`config.mk`:
```
export PLATFORM = asap7
export DESIGN_NAME = cache_fill_fsm
export DESIGN_NICKNAME = d
export VERILOG_FILES = /design/src/rtl/cache_fill_fsm_pkg.sv /design/src/rtl/cache_fill_fsm_dff.sv /design/src/rtl/cache_fill_fsm_fill_counter.sv /design/src/rtl/cache_fill_fsm.sv
export SDC_FILE = /design/constraint.sdc
export NUM_CORES = 1
export LEC_CHECK = 0
export ABC_AREA = 1
export BUFFER_PORTS_ARGS = -buffer_cell BUFx2_ASAP7_75t_R
export CAP_MARGIN = 30
export CELL_PAD_IN_SITES_DETAIL_PLACEMENT = 1
export CELL_PAD_IN_SITES_GLOBAL_PLACEMENT = 2
export CORE_MARGIN = 2
export CORE_UTILIZATION = 29
export CORNER = BC
export CTS_BUF_LIST = BUFx16f_ASAP7_75t_R
export CTS_CLUSTER_DIAMETER = 10
export CTS_CLUSTER_SIZE = 20
export DETAILED_ROUTE_END_ITERATION = 16
export HOLD_SLACK_MARGIN = 6.0
export PLACE_DENSITY_LB_ADDON = 0.1
export SLEW_MARGIN = 20
export SYNTH_ARGS = -nofsm -noshare
export SYNTH_HDL_FRONTEND = slang
export SYNTH_SLANG_ARGS = --single-unit
```
`constraint.sdc`:
```
# times in ps, capacitances in fF
create_clock -name clk -period 330 [get_ports clk]
set_input_delay 16.5 -clock clk [delete_from_list [all_inputs] [get_ports clk]]
set_output_delay 16.5 -clock clk [all_outputs]
set_load 5 [all_outputs]
```
`src/rtl/cache_fill_fsm_pkg.sv`:
```
// Shared definitions for the cache miss-fill logic: FSM encoding and
// block/word address geometry.
package cache_fill_fsm_pkg;

  typedef enum logic {
    IDLE = 1'b0,
    FILL = 1'b1
  } fill_state_e;

  localparam logic [15:0] BLOCK_OFFSET_MASK = 16'hFFF0;
  localparam int          WORD_BYTES        = 2;

endpackage

```
`src/rtl/cache_fill_fsm_dff.sv`:
```
// Enabled D flip-flop with synchronous active-high reset to a
// parameterised value.
module cache_fill_fsm_dff #(
  parameter int             W       = 1,
  parameter logic [W-1:0]   RST_VAL = '0
) (
  input  logic         clk_i,
  input  logic         rst_i,
  input  logic         en_i,
  input  logic [W-1:0] d_i,
  output logic [W-1:0] q_o
);

  always_ff @(posedge clk_i) begin
    if (rst_i) begin
      q_o <= RST_VAL;
    end else if (en_i) begin
      q_o <= d_i;
    end
  end

endmodule

```
`src/rtl/cache_fill_fsm_fill_counter.sv`:
```
// Word counter for one side of a block fill: counts 0..max then raises a
// sticky done flag instead of wrapping, so "all words seen" is one more state.
module cache_fill_fsm_fill_counter #(
  parameter int CNT_W = 3
) (
  input  logic             clk_i,
  input  logic             rst_i,
  input  logic             clr_i,
  input  logic             en_i,
  output logic [CNT_W-1:0] cnt_o,
  output logic             done_o
);

  logic             last;
  logic             step;
  logic [CNT_W-1:0] cnt_d;
  logic             done_d;

  assign last = &cnt_o;
  assign step = en_i & ~done_o;

  always_comb begin
    cnt_d  = cnt_o;
    done_d = done_o;
    if (clr_i) begin
      cnt_d  = '0;
      done_d = 1'b0;
    end else if (step) begin
      // Hold at the top value and flag saturation rather than wrapping.
      if (last) begin
        done_d = 1'b1;
      end else begin
        cnt_d = cnt_o + CNT_W'(1);
      end
    end
  end

  cache_fill_fsm_dff #(.W(CNT_W), .RST_VAL('0)) u_cnt (
    .clk_i (clk_i),
    .rst_i (rst_i),
    .en_i  (1'b1),
    .d_i   (cnt_d),
    .q_o   (cnt_o)
  );

  cache_fill_fsm_dff #(.W(1), .RST_VAL(1'b0)) u_done (
    .clk_i (clk_i),
    .rst_i (rst_i),
    .en_i  (1'b1),
    .d_i   (done_d),
    .q_o   (done_o)
  );

endmodule

```
`src/rtl/cache_fill_fsm.sv`:
```
// Miss-fill responder: fetches a 16-byte block word by word from pipelined
// memory, strobes each returned word into the data array, then writes the tag.
module cache_fill_fsm
  import cache_fill_fsm_pkg::*;
#(
  parameter int ADDR_W          = 16,
  parameter int WORDS_PER_BLOCK = 8,
  parameter int CNT_W           = 3
) (
  input  logic              clk,
  input  logic              rst,
  input  logic              miss_detected,
  input  logic [ADDR_W-1:0] miss_address,
  input  logic              memory_data_valid,
  output logic              fsm_busy,
  output logic              mem_en,
  output logic [ADDR_W-1:0] memory_address,
  output logic [ADDR_W-1:0] cache_word_addr,
  output logic [CNT_W-1:0]  fill_word,
  output logic              write_data_array,
  output logic              write_tag_array
);

  fill_state_e       state_q;
  fill_state_e       state_d;
  logic              accept;
  logic              issue_done;
  logic              ret_done;
  logic              ret_last;
  logic [CNT_W-1:0]  issue_cnt;
  logic [CNT_W-1:0]  ret_cnt;
  logic [ADDR_W-1:0] base_q;

  always_ff @(posedge clk) begin
    if (rst) begin
      state_q <= IDLE;
    end else begin
      state_q <= state_d;
    end
  end

  assign ret_last = (ret_cnt == CNT_W'(WORDS_PER_BLOCK - 1));

  always_comb begin
    state_d          = state_q;
    accept           = 1'b0;
    fsm_busy         = 1'b0;
    mem_en           = 1'b0;
    write_data_array = 1'b0;
    write_tag_array  = 1'b0;
    case (state_q)
      IDLE: begin
        // Stall in the same cycle the miss is seen, before the fill starts.
        fsm_busy = miss_detected;
        if (miss_detected) begin
          accept  = 1'b1;
          state_d = FILL;
        end
      end
      FILL: begin
        fsm_busy = 1'b1;
        mem_en   = ~issue_done;
        if (memory_data_valid && !ret_done) begin
          write_data_array = 1'b1;
          if (ret_last) begin
            write_tag_array = 1'b1;
            state_d         = IDLE;
          end
        end
      end
      default: state_d = IDLE;
    endcase
  end

  cache_fill_fsm_dff #(.W(ADDR_W), .RST_VAL('0)) u_base (
    .clk_i (clk),
    .rst_i (rst),
    .en_i  (accept),
    .d_i   (miss_address & ADDR_W'(BLOCK_OFFSET_MASK)),
    .q_o   (base_q)
  );

  cache_fill_fsm_fill_counter #(.CNT_W(CNT_W)) u_issue_cnt (
    .clk_i  (clk),
    .rst_i  (rst),
    .clr_i  (accept),
    .en_i   (mem_en),
    .cnt_o  (issue_cnt),
    .done_o (issue_done)
  );

  cache_fill_fsm_fill_counter #(.CNT_W(CNT_W)) u_ret_cnt (
    .clk_i  (clk),
    .rst_i  (rst),
    .clr_i  (accept),
    .en_i   (write_data_array),
    .cnt_o  (ret_cnt),
    .done_o (ret_done)
  );

  // Word offsets stay inside bits [3:0], so the add never carries into the tag.
  assign memory_address  = base_q + ADDR_W'(WORD_BYTES) * ADDR_W'(issue_cnt);
  assign cache_word_addr = base_q + ADDR_W'(WORD_BYTES) * ADDR_W'(ret_cnt);
  assign fill_word       = ret_cnt;

endmodule

```
Word-level counts from Yosys, hierarchy flattened
Index checks and enable logic that the tools add are counted.

word-level totals
  flip-flop bits (word level) = 21
  word-level logic and storage cells = 39
  output and inout bits = 39
  input port bits = 20

operators by class
  muxes and demuxes = 12
  bitwise operators = 7
  reduce and logical (&&, ||, !) cells = 9
  $add $sub $neg = 4
  equal/unequal tests = 1

operators with widths
  operator                                                       number
  16-bit by 4-bit adder with 16-bit output                       2
  1-bit two-way mux                                              10
  4-bit AND reduction                                            2
  3-bit by 1-bit adder with 3-bit output, second input constant  2
  3-bit AND reduction                                            2
  1-bit NOT                                                      5
  1-bit one-hot mux with 2 select lines                          2
  2-bit AND reduction                                            2
  3-bit equality test, second input constant                     1
  1-bit AND                                                      2
  2-bit OR reduction                                             1
  1-bit logical AND                                              1
  1-bit zero test                                                1

Longest topological paths before layout
Gate-level depths: netlist (run 1).

  depth after elaboration = 6
  mapped depth = 5
  depth with buffers taken out = 5

By module
A second synthesis (run 1) with hierarchy kept.

second synthesis, totals
  cell total of the unflattened synthesis = 313
  area total of the unflattened synthesis = 38.302 um^2

by module, submodules not included
  module                                       seq. area each (um^2)  cells an instance  area each (um^2)  instances
  cache_fill_fsm                               0.292                  137                15.222            1
  cache_fill_fsm_dff (u_base)                  4.666                  86                 12.262            1
  cache_fill_fsm_dff (u_issue_cnt.u_cnt ...)   0.875                  17                 2.435             2
  cache_fill_fsm_fill_counter                  0.000                  21                 2.172             2
  cache_fill_fsm_dff (u_issue_cnt.u_done ...)  0.292                  7                  0.802             2

Least setup slack after synthesis (run 1)
OpenSTA, ideal clock, no wires.

  kind = flip-flop to flip-flop
  start point = register u_ret_cnt.u_done.q_o
  end point = register state_q
  path buffers = 0
  setup slack = 194.6 ps
  period minus slack after synthesis = 135.4 ps
  required time = 314.7 ps
  setup time = 15.3 ps
  stages on the path, launching flop included = 6
  arrival = 120.1 ps
  path through = DFFHQNx1 -> NAND2x1 -> NOR2x2 -> NAND2x2 -> INVx3 -> NOR2x2

on the way
  longest elaborated chain between the ends = 4

RTL lines
  item                                   RTL line                  text
  start, declared                        cache_fill_fsm_dff.sv:11  output logic [W-1:0] q_o
  start signal, assigned                 cache_fill_fsm_dff.sv:18  q_o <= d_i;
  1-bit zero test                        cache_fill_fsm.sv:63      if (memory_data_valid && !ret_done) begin
  1-bit logical AND                      cache_fill_fsm.sv:63
  1-bit two-way mux                      cache_fill_fsm.sv:63
  1-bit one-hot mux with 2 select lines  cache_fill_fsm.sv:51      case (state_q)
  end signal, assigned                   cache_fill_fsm.sv:38      state_q <= state_d;
  end, declared                          cache_fill_fsm.sv:24      fill_state_e state_q;

Every way passes these cells.
A chain may end at the register's enable or synchronous reset.

Worst setup path in the final report (run 1)
  start point = register u_ret_cnt.u_done.q_o
  end point = output port write_tag_array

on the way
  longest elaborated chain between the ends = 4

RTL lines
  item               RTL line              text
  1-bit zero test    cache_fill_fsm.sv:63
  1-bit logical AND  cache_fill_fsm.sv:63
  1-bit two-way mux  cache_fill_fsm.sv:63
  1-bit two-way mux  cache_fill_fsm.sv:51
  end, declared      cache_fill_fsm.sv:21  output logic write_tag_array

Every way passes these cells.

==> run_results.csv, run 1 <==
group,metric,value,unit
clock_network,post_cts_resized,0,
sta,fin_skew,1.322,ps
worst_setup_path,path_cells,"NAND2x1 > NOR2x2 > NAND2x2 > INVx3 > BUFx2",
finish,multi_input_area,6.590,um^2
finish,fillers,349,
run,cap_violations,0,
drt,viasPerCell,4.835,
finish,num_antenna_cells,0,
drt,antenna_left,0,
power,switching_share,28.06,%
sta,finalSetupTns,0,ps
clock_network,numCtsBuffers,3,
finish,syn_to_final_growth,29.45,%
drt,vias,1083,
sta,hold_viol_final,0,
finish,final_nets,193,
sta,period_share,52.76,%
sta,min_period,174.1,ps
worst_setup_path,crit_type,"reg -> out",
power,seqPwrFrac,36.5,%
drt,routed_wl,360,um
power,clock_power_share,42.2,%
floorplanning,rows,26,
worst_setup_path,cp_max_fo,5,
sta,finalSetupViolations,0,
synthesis,syn_avg_cell_area,0.1179,um^2
worst_setup_path,slowest_stage,"DFFHQNx1",
clock_network,root_buffer,"BUFx16f",
grt,grt_pass1_vias,1096,
drt,drc,0,
grt,grtUsageTotal,3.393,%
clock_network,clock_sinks,21,
worst_setup_path,worst_setup_path_start_kind,"flip-flop",
power,internal_power,0.2088,mW
outcome,status,"completed",
power,switching_power,0.08142,mW
synthesis,ys_seq_area_share,38.18,%
clock_network,ctsHoldBuffers,0,
finish,drive_gt1_share,47.67,%
worst_setup_path,ff2ff_path_depth,4,
worst_setup_path,cp.required,314,ps
placement,dp_slack,175.5,ps
sta,rsz0062_at_grt,"no",
clock_network,postCtsSetupRepairBufs,0,
synthesis,ys_ff_latch,21,
clock_network,cts_tree,"built",
floorplanning,dieWidth,11.44,um
synthesis,yosys_warnings,1,
worst_setup_path,worstSetupEndpointType,"primary output",
placement,port_buffers,52,
power,power.leakage,11.65,nW
drt,drt-initial-drc-count,15,
placement,dp_hpwl,305.1,um
grt,grt_pass1_wl,576,um
worst_setup_path,slowest_delay,46,ps
sta,max_slew_margin,78.24,%
drt,post_drt_wl_per_cell,1.607,um
synthesis,syn_inst,136,
worst_setup_path,arrival,158,ps
sta,clock.fmax,5743,MHz
floorplanning,die_area,130.8,um^2
worst_setup_path,crit_buf_inv,2,
finish,fin_util,40.27,%
synthesis,synth_cell_type_count,21,
floorplanning,start_util,31.11,%
floorplanning,core_area,51.55,um^2
sta,drv_slew,0,
clock_network,clockBufferDepth,2,
grt,grt.overflow.total,0,
placement,globalplace.congestion,0.5264,
min_path,hold_path.class,"in -> reg",
sta,fin_ws,155.9,ps
power,power_frac_comb,21.3,%
floorplanning,ios,59,
clock_network,insertion_delay,29,ps
finish,register_area,6.124,um^2
power,power_density,13980,nW/um^2
min_path,min_path_cells,4,
clock_network,ctsHtreeMaxLevel,1,
clock_network,clk_pin_slew_worst_paths,8,ps
synthesis,syn_area,16.04,um^2
sta,tightest_slew,69.64,ps
power,vdd_drop_max,3.332,mV
drt,dr.pass1.iters,2,
worst_setup_path,cp.depth,5,
grt,grt_start_max_net_pins,26,
floorplanning,die_height,11.44,um
worst_setup_path,crit_family,"simple AND/OR/NAND/NOR gates",
-- cell usage in the layout (no fill, tap or decap) --
| master | synthesis | layout |
|---|---|---|
| OA21x2 | 13 | 13 |
| AOI21x1 | 16 | 16 |
| AOI211x1 | 1 | 1 |
| NOR2x1 | 8 | 8 |
| BUFx16f | 0 | 3 |
| OR4x1 | 1 | 1 |
| DFFHQNx1 | 21 | 21 |
| OR2x2 | 1 | 1 |
| NAND3x1 | 1 | 1 |
| BUFx2 | 17 | 52 |
| AND2x4 | 1 | 1 |
| NAND2x2 | 2 | 2 |
| NAND2x1 | 4 | 4 |
| OAI21x1 | 4 | 4 |
| INVx3 | 1 | 1 |
| TIELOx1 | 1 | 2 |
| NOR2x2 | 3 | 3 |
| INVx2 | 5 | 6 |
| INVx1 | 29 | 29 |
| NOR3x1 | 3 | 3 |
-- metrics by stage --
| stage | area (um^2) | hold WS [ps] | power [mW] | cells |
|---|---|---|---|---|
| 2_1_floorplan | 16.08 | 28.91 | 0.1588 | 137 |
| 3_3_place_gp | 19.74 | 41.12 | 0.1706 | 220 |
| 3_5_place_dp | 19.74 | 41.54 | 0.1710 | 220 |
| 4_1_cts | 20.76 | 11.50 | 0.2936 | 224 |
| 5_1_grt | 20.76 | 12.28 | 0.2978 | 224 |
| 6_report | 20.76 | 12.30 | 0.2902 | 224 |
-- synthesized netlist by cell type, drive strengths merged --
| master | n | area (um^2) |
|---|---|---|
| NAND3 | 1 | 0.1604 |
| OR2 | 1 | 0.08748 |
| NAND2 | 6 | 0.6415 |
| DFFHQN | 21 | 6.124 |
| NOR2 | 11 | 1.137 |
| AND2 | 1 | 0.1458 |
| OR4 | 1 | 0.1021 |
| INV | 35 | 1.633 |
| TIELO | 1 | 0.04374 |
| AOI211 | 1 | 0.1750 |
| OA21 | 13 | 1.327 |
| OAI21 | 4 | 0.4666 |
| NOR3 | 3 | 0.4811 |
| BUF | 21 | 1.648 |
| AOI21 | 16 | 1.866 |
-- state kept, by name, summed over array words and instances, names as in the netlist --
| signal | cells |
|---|---|
| state_q | 1 |
| u_base.q_o | 12 |
| u_ret_cnt.u_done.q_o | 1 |
| u_issue_cnt.u_cnt.q_o | 3 |
| u_issue_cnt.u_done.q_o | 1 |
| u_ret_cnt.u_cnt.q_o | 3 |
-- routing by layer --
metal	vias up	part of all wire [%]	track usage (%)	wire, um
M4	29	11	2.537	39
M7	-	0	0	0
M2	528	40	6.621	143
M6	0	0	0	0
M5	0	6.7	1.563	24
M1	461	-	-	-
M3	65	43	6.043	153
-- kinds of logic after synthesis --
logic type	count (synthesis)	share of synthesized area (%)
buffers and inverters	56	20.45
AOI/OAI and AO/OA	34	23.91
and+or+nand+nor	24	17.18
DFF	21	38.18
other	1	0.2727
-- path summary, 6_finish.rpt --
path / startpoint / to / slack [ps]
setup reg to reg: state_q / u_ret_cnt.u_done.q_o / 179
hold reg to reg: u_issue_cnt.u_done.q_o / u_issue_cnt.u_done.q_o / 42
setup / recovery: u_ret_cnt.u_done.q_o / write_tag_array / 156
hold / removal: miss_address[11] / u_base.q_o[11] / 12
-- worst reg2reg max path: stages (launching register included) --
cell      delay, ps
DFFHQNx1         50
AND2x4           36
NOR2x2           26
INVx2            16
AOI21x1          12
-- layout make-up --
cell class / count / area share, %
Sequential cell: 21 / 29.49
Inverter: 35 / 7.865
Tap cell: 52 / 7.303
Timing Repair Buffer: 52 / 18.26
Clock inverter: 1 / 0.2809
Multi-Input combinational cell: 58 / 31.74
Tie cell: 2 / 0.4213
Clock buffer: 3 / 4.635
-- power groups by stage --
stage	registers (mW)	clock network [mW]	logic, mW
floorplan	0.108	0	0.0508
global placement	0.108	0	0.0625
detailed placement	0.108	0	0.0628
CTS	0.106	0.125	0.0629
global route	0.106	0.127	0.0648
finish	0.106	0.122	0.0618
Power figures use the tool's default switching activity.
==> inputs of run 2 (changes only) <==
--- a/config.mk
+++ b/config.mk
@@ -5,13 +5,13 @@
 export SDC_FILE = /design/constraint.sdc
 export NUM_CORES = 1
 export LEC_CHECK = 0
-export ABC_AREA = 1
+export ABC_AREA = 0
 export BUFFER_PORTS_ARGS = -buffer_cell BUFx2_ASAP7_75t_R
 export CAP_MARGIN = 30
 export CELL_PAD_IN_SITES_DETAIL_PLACEMENT = 1
 export CELL_PAD_IN_SITES_GLOBAL_PLACEMENT = 2
 export CORE_MARGIN = 2
-export CORE_UTILIZATION = 29
+export CORE_UTILIZATION = 24
 export CORNER = BC
 export CTS_BUF_LIST = BUFx16f_ASAP7_75t_R
 export CTS_CLUSTER_DIAMETER = 10
==> constraint.sdc (replaced) <==
# times in ps, capacitances in fF
create_clock -name clk -period 150 [get_ports clk]
set_input_delay 7.5 -clock clk [delete_from_list [all_inputs] [get_ports clk]]
set_output_delay 7.5 -clock clk [all_outputs]
set_load 5 [all_outputs]
==> run 2 against run 1 <==
Compared with the run above: synthesized cell count shrank 13%; register-to-register slack lost 170 ps; non-clock buffer count grew 24; highest routed layer unchanged.
==> run_results.csv, run 2 <==
group,metric,value,unit
finish,num_antenna_cells,0,
synthesis,syn_inst,119,
finish,drive_gt1_share,57.54,%
sta,hold_viol_final,0,
synthesis,ys_seq_area_share,42.55,%
clock_network,clockBufferDepth,2,
clock_network,cts_tree,"built",
floorplanning,core_area,57.97,um^2
drt,routed_wl,387,um
finish,layout_common_cells,"BUFx2, INVx1, DFFHQNx1",
finish,largest_reg_flops,12,
finish,max_flop_register,"u_base.q_o",
worst_setup_path,path_common_cell,"OR3x1",
placement,globalplace.congestion,0.4997,
synthesis,synth_cell_type_count,21,
finish,fin_util,36.85,%
drt,drt-initial-drc-count,33,
clock_network,ctsHtreeMaxLevel,1,
grt,grt_start_max_net_pins,13,
synthesis,yosys_warnings,1,
placement,dp_slack,15.81,ps
drt,m3WireLength,163,um
floorplanning,die_area,137.9,um^2
grt,grt_pass1_wl,609,um
worst_setup_path,worst_setup_path_start_kind,"flip-flop",
floorplanning,dieWidth,11.74,um
power,power_density,30370,nW/um^2
clock_network,insertion_delay,29,ps
sta,finalSetupTns,0,ps
sta,drv_slew,0,
floorplanning,start_util,24.82,%
synthesis,ys_ff_latch,21,
power,vdd_drop_max,6.701,mV
worst_setup_path,crit_type,"reg -> out",
synthesis,syn_avg_cell_area,0.1209,um^2
finish,reg_top3,"u_base.q_o (12), u_issue_cnt.u_cnt.q_o (3), u_ret_cnt.u_cnt.q_o (3)",
finish,syn_to_final_growth,48.43,%
sta,tightest_slew,40.65,ps
worst_setup_path,arrival,137,ps
drt,dr.pass1.iters,2,
drt,antenna_left,0,
drt,post_drt_wl_per_cell,1.647,um
sta,max_slew_margin,87.30,%
worst_setup_path,slowest_stage,"DFFHQNx1",
clock_network,numCtsBuffers,3,
drt,route.m4.wl,46,um
clock_network,clk_pin_slew_worst_paths,9,ps
sta,clock.fmax,6940,MHz
worst_setup_path,path_cells,"OR3x1 > OR3x1 > INVx1 > BUFx3",
min_path,hold_path.class,"in -> reg",
grt,grt_pass1_vias,1215,
sta,finalSetupViolations,0,
synthesis,syn_area,14.39,um^2
outcome,status,"completed",
synthesis,async_flop_share,0,%
synthesis,synth.top_cell.area_share,42.55,%
drt,vias,1147,
placement,port_buffers,52,
drt,wl_m2,144,um
grt,grtUsageTotal,3.477,%
finish,fillers,378,
placement,dp_hpwl,318.4,um
sta,period_share,96.05,%
clock_network,clock_sinks,21,
floorplanning,rows,28,
sta,min_period,144.1,ps
floorplanning,ios,59,
worst_setup_path,cp_max_fo,2,
synthesis,synth_ff_type,"DFFHQNx1",
sta,fin_skew,1.220,ps
drt,viasPerCell,4.881,
worst_setup_path,cp.required,143,ps
drt,drc,0,
sta,rsz0062_at_grt,"no",
synthesis,netlist_top_cells_area,"DFFHQNx1, OA211x2, BUFx2",
floorplanning,die_height,11.74,um
synthesis,synth_top_area_cell,"DFFHQNx1",
clock_network,root_buffer,"BUFx16f",
run,cap_violations,0,
synthesis,synthTopCellsByCount,"DFFHQNx1, INVx1, BUFx2",
power,power.leakage,13.34,nW
sta,fin_ws,5.918,ps
finish,final_nets,200,
finish,layout_commonest_cell,"BUFx2",
worst_setup_path,slowest_delay,38,ps
worst_setup_path,worstSetupEndpointType,"primary output",
grt,grt.overflow.total,0,
==> run 2: changes by cell type after synthesis, moves of 3 or more <==
cell,change
AOI21x1,-12
OR4x1,+4
NOR2x1,-6
OR3x1,+3
INVx1,-8
NAND2x1,+9
OAI21x1,-4
NOR2x2,-3
OA21x2,-13
OA211x2,+16
BUFx3,-3
NOR3x1,-3
INVx2,-4
==> run 2: critical path: cells and delay by family (launching register included) <==
family	cells	cell delay [ps]
buffers and inverters	2	24
DFF	1	38
and+or+nand+nor	2	45
==> run 2: cells by family (layout without fill, tap and decap cells) <==
family	count (synthesis)	in the layout	synth area share (%)
compound gates	21	21	16.82
other cells	1	2	0.3040
flops	21	21	42.55
simple gates	33	33	22.09
buf+inv	43	102	18.24
==> run 2: per-layer routing <==
metal  GRT usage (%)  share of wire, %  up-vias
M7                 0                 0        -
M6                 0                 0        0
M5             1.791               8.5        0
M4             2.353                12       30
M3             6.258                42       68
M2             6.790                37      561
M1                 -                 -      488
==> run 2: timing repair <==
| action | CTS | global route |
|---|---|---|
| resized for setup | 3 | 0 |
| pin swaps | 1 | 0 |
| hold endpoints to repair | 12 | 0 |
| endpoints found under the setup margin | 4 | 4 |
| setup buffers | 6 | 1 |
| hold buffers | 12 | 0 |
==> run 2: final timing paths <==
check                         start                       end  slack, ps  depth (start not counted)
min                             rst  u_issue_cnt.u_cnt.q_o[2]          7                          3
min reg2reg  u_issue_cnt.u_done.q_o    u_issue_cnt.u_done.q_o         42                          1
max reg2reg                 state_q            u_base.q_o[15]         12                          5
max          u_ret_cnt.u_cnt.q_o[0]           write_tag_array          6                          4
==> run 2: final cells by class <==
| type | instances | area, um^2 | share of cell area (%) |
|---|---|---|---|
| clock inverters | 1 | 0.05832 | 0.2730 |
| inverters | 22 | 0.9769 | 4.573 |
| flip-flops and latches | 21 | 6.124 | 28.67 |
| repair buffers | 76 | 5.919 | 27.71 |
| clock buffers | 3 | 0.9623 | 4.505 |
| multi-input cells | 54 | 5.599 | 26.21 |
| well taps | 56 | 1.633 | 7.645 |
| tie cells | 2 | 0.08748 | 0.4096 |
==> run 2: report_power, final <==
group / total [mW] / internal, mW / leakage [nW] / switching [mW]
combinational: 0.142 / 0.0614 / 8.92 / 0.0805
clock: 0.271 / 0.185 / 1.01 / 0.0860
sequential: 0.236 / 0.227 / 3.40 / 0.00898
==> run 2: metrics by stage <==
step                hold WS, ps  power, mW  instances  instance area, um^2
finish                    6.996     0.6488        235                21.36
global route              7.900     0.6657        235                21.36
CTS                       7.227     0.6539        234                21.27
detailed placement        30.18     0.3730        212                18.76
global placement          30.05     0.3724        212                18.76
floorplan                 18.58     0.3401        120                14.43
==> inputs of run 3 (changes only) <==
--- a/config.mk
+++ b/config.mk
@@ -13,7 +13,7 @@
 export CORE_MARGIN = 2
 export CORE_UTILIZATION = 24
 export CORNER = BC
-export CTS_BUF_LIST = BUFx16f_ASAP7_75t_R
+export CTS_BUF_LIST = BUFx4_ASAP7_75t_R BUFx8_ASAP7_75t_R
 export CTS_CLUSTER_DIAMETER = 10
 export CTS_CLUSTER_SIZE = 20
 export DETAILED_ROUTE_END_ITERATION = 16
==> run 3 against run 2 <==
Compared with the run above: the run now ends with negative setup slack unresolved; clock skew up 0.29 ps; clock power down 55%; global-route usage up 0.13 points; register-to-register slack worse by 8 ps; via count up 7.7%; flip-flop and latch count unchanged; routed wire length up 4.1%; combinational power up 9.9%; cell count up 8.5%; sequential power about the same.
==> run_results.csv, run 3 (synthesis gave the netlist of run 2 again) <==
group,metric,value,unit
outcome,status,"finished with violations",
outcome,violations,"negative setup slack",
placement,dp_slack,15.81,ps
drt,viasPerCell,4.843,
power,power.leakage,13.82,nW
finish,fillers,401,
floorplanning,die_area,137.9,um^2
run,cap_violations,0,
drt,drt-initial-drc-count,26,
floorplanning,start_util,24.82,%
drt,routed_wl,403,um
min_path,hold_path_end,"state_q",
power,finalPower,0.5097,mW
finish,reg_top3,"u_base.q_o (12), u_issue_cnt.u_cnt.q_o (3), u_ret_cnt.u_cnt.q_o (3)",
worst_setup_path,path_common_cell,"OR3x1",
finish,max_flop_register,"u_base.q_o",
sta,hold_viol_final,0,
worst_setup_path,cp_max_fo,2,
sta,max_slew_margin,88.50,%
sta,fin_ws,-6.689,ps
worst_setup_path,path_cells,"OR3x1 > OR3x1 > INVx1 > BUFx3",
drt,drc,0,
worst_setup_path,slowest_stage,"DFFHQNx1",
worst_setup_path,r2r_slack,5,ps
sta,fin_skew,1.508,ps
min_path,min_path_cells,4,
floorplanning,ios,59,
worst_setup_path,crit_type,"reg -> out",
worst_setup_path,worst_setup_path_start_kind,"flip-flop",
finish,final_cells,255,
sta,drv_slew,0,
placement,port_buffers,52,
drt,dr.pass1.iters,2,
grt,grt_start_max_net_pins,13,
finish,largest_reg_flops,12,
clock_network,root_buffer,"BUFx4",
floorplanning,rows,28,
grt,grt_pass1_wl,635,um
min_path,hp-start,"rst",
floorplanning,core_area,57.97,um^2
grt,grt_pass1_vias,1295,
floorplanning,dieWidth,11.74,um
worst_setup_path,r2r-end,"u_base.q_o[10]",
worst_setup_path,ff2ff_path_depth,6,
clock_network,ctsHtreeMaxLevel,1,
worst_setup_path,cp.required,143,ps
finish,syn_to_final_growth,55.32,%
power,vdd_drop_max,3.928,mV
clock_network,clock_sinks,21,
min_path,hold_path.class,"in -> reg",
power,power_density,22800,nW/um^2
sta,tightest_slew,36.79,ps
sta,clock.fmax,6382,MHz
drt,post_drt_wl_per_cell,1.580,um
finish,drive_gt1_share,62.31,%
finish,final_nets,220,
clock_network,clockBufferDepth,2,
sta,rsz0062_at_grt,"yes",
drt,vias,1235,
grt,grtUsageTotal,3.604,%
finish,layout_commonest_cell,"BUFx2",
placement,globalplace.congestion,0.4997,
drt,antenna_left,0,
finish,register_area,6.124,um^2
grt,grt.overflow.total,0,
placement,dp.cells,212,
finish,layout_common_cells,"BUFx2, DFFHQNx1, INVx1",
placement,dp_hpwl,318.4,um
worst_setup_path,r2r_start,"state_q",
floorplanning,die_height,11.74,um
sta,finalSetupViolations,4,
sta,period_share,104.5,%
sta,timing.hold.ws,7.400,ps
clock_network,insertion_delay,39,ps
finish,num_antenna_cells,0,
clock_network,numCtsBuffers,3,
worst_setup_path,arrival,149,ps
finish,multi_input_area,5.599,um^2
sta,min_period,156.7,ps
worst_setup_path,slowest_delay,40,ps
clock_network,cts_tree,"built",
clock_network,clk_pin_slew_worst_paths,18,ps
worst_setup_path,worstSetupEndpointType,"primary output",
[run 3: cell types whose count changed in the layout (fill, tap and decap cells not counted), sizes merged]
| cell | change |
|---|---|
| BUF | +20 |
[run 3: cell type report]
| class | instances | area share [%] |
|---|---|---|
| Clock buffer | 3 | 1.370 |
| Clock inverter | 1 | 0.2609 |
| Inverter | 22 | 4.436 |
| Multi-Input combinational cell | 54 | 25.05 |
| Sequential cell | 21 | 27.40 |
| Tap cell | 56 | 7.306 |
| Tie cell | 2 | 0.3914 |
| Timing Repair Buffer | 96 | 33.79 |
[run 3: worst max path at each step]
stage	startpoint	to	slack (ps)	depth (start not counted)
CTS	state_q	write_tag_array	-14	4
global route	state_q	write_tag_array	-12	4
finish	u_ret_cnt.u_cnt.q_o[1]	write_tag_array	-7	4
detailed placement	state_q	u_ret_cnt.u_cnt.q_o[1]	16	4
global placement	state_q	u_ret_cnt.u_cnt.q_o[1]	16	4
floorplan	u_issue_cnt.u_cnt.q_o[2]	u_issue_cnt.u_cnt.q_o[1]	16	3
[run 3: repair_timing]
action	in CTS	in global routing
cloned	0	0
pin swaps	1	0
setup buffers	6	2
endpoints found under the hold margin	18	0
gates resized for setup	9	2
endpoints found under the setup margin	4	4
hold buffers	31	0
[run 3: through the flow]
step / setup TNS, ps / area [um^2] / utilization, %
floorplan: 0 / 14.43 / -
global placement: 0 / 18.76 / 32.37
detailed placement: 0 / 18.76 / 32.37
CTS: -44.79 / 22.15 / 38.20
global route: -36.30 / 22.35 / 38.56
finish: -14.20 / 22.35 / 38.56
[run 3: per-layer routing]
layer  track usage [%]  vias to the layer above  routed length (um)
M5               2.090                        0                  38
M3               6.592                       69                 170
M7                   0                        -                   0
M1                   -                      528                   -
M6                   0                        0                   0
M2               6.972                      608                 149
M4               2.149                       30                  44
[run 3: worst max-delay path: cells and delay by family, from the launching register on]
family | cells | cell delay [ps]
buf+inv | 2 | 24
simple gates | 2 | 45
flops | 1 | 40
[run 3: report_power, final]
part           total [mW]  internal, mW  switching [mW]
combinational       0.156        0.0719          0.0838
sequential          0.233         0.224         0.00895
clock               0.121        0.0505          0.0701
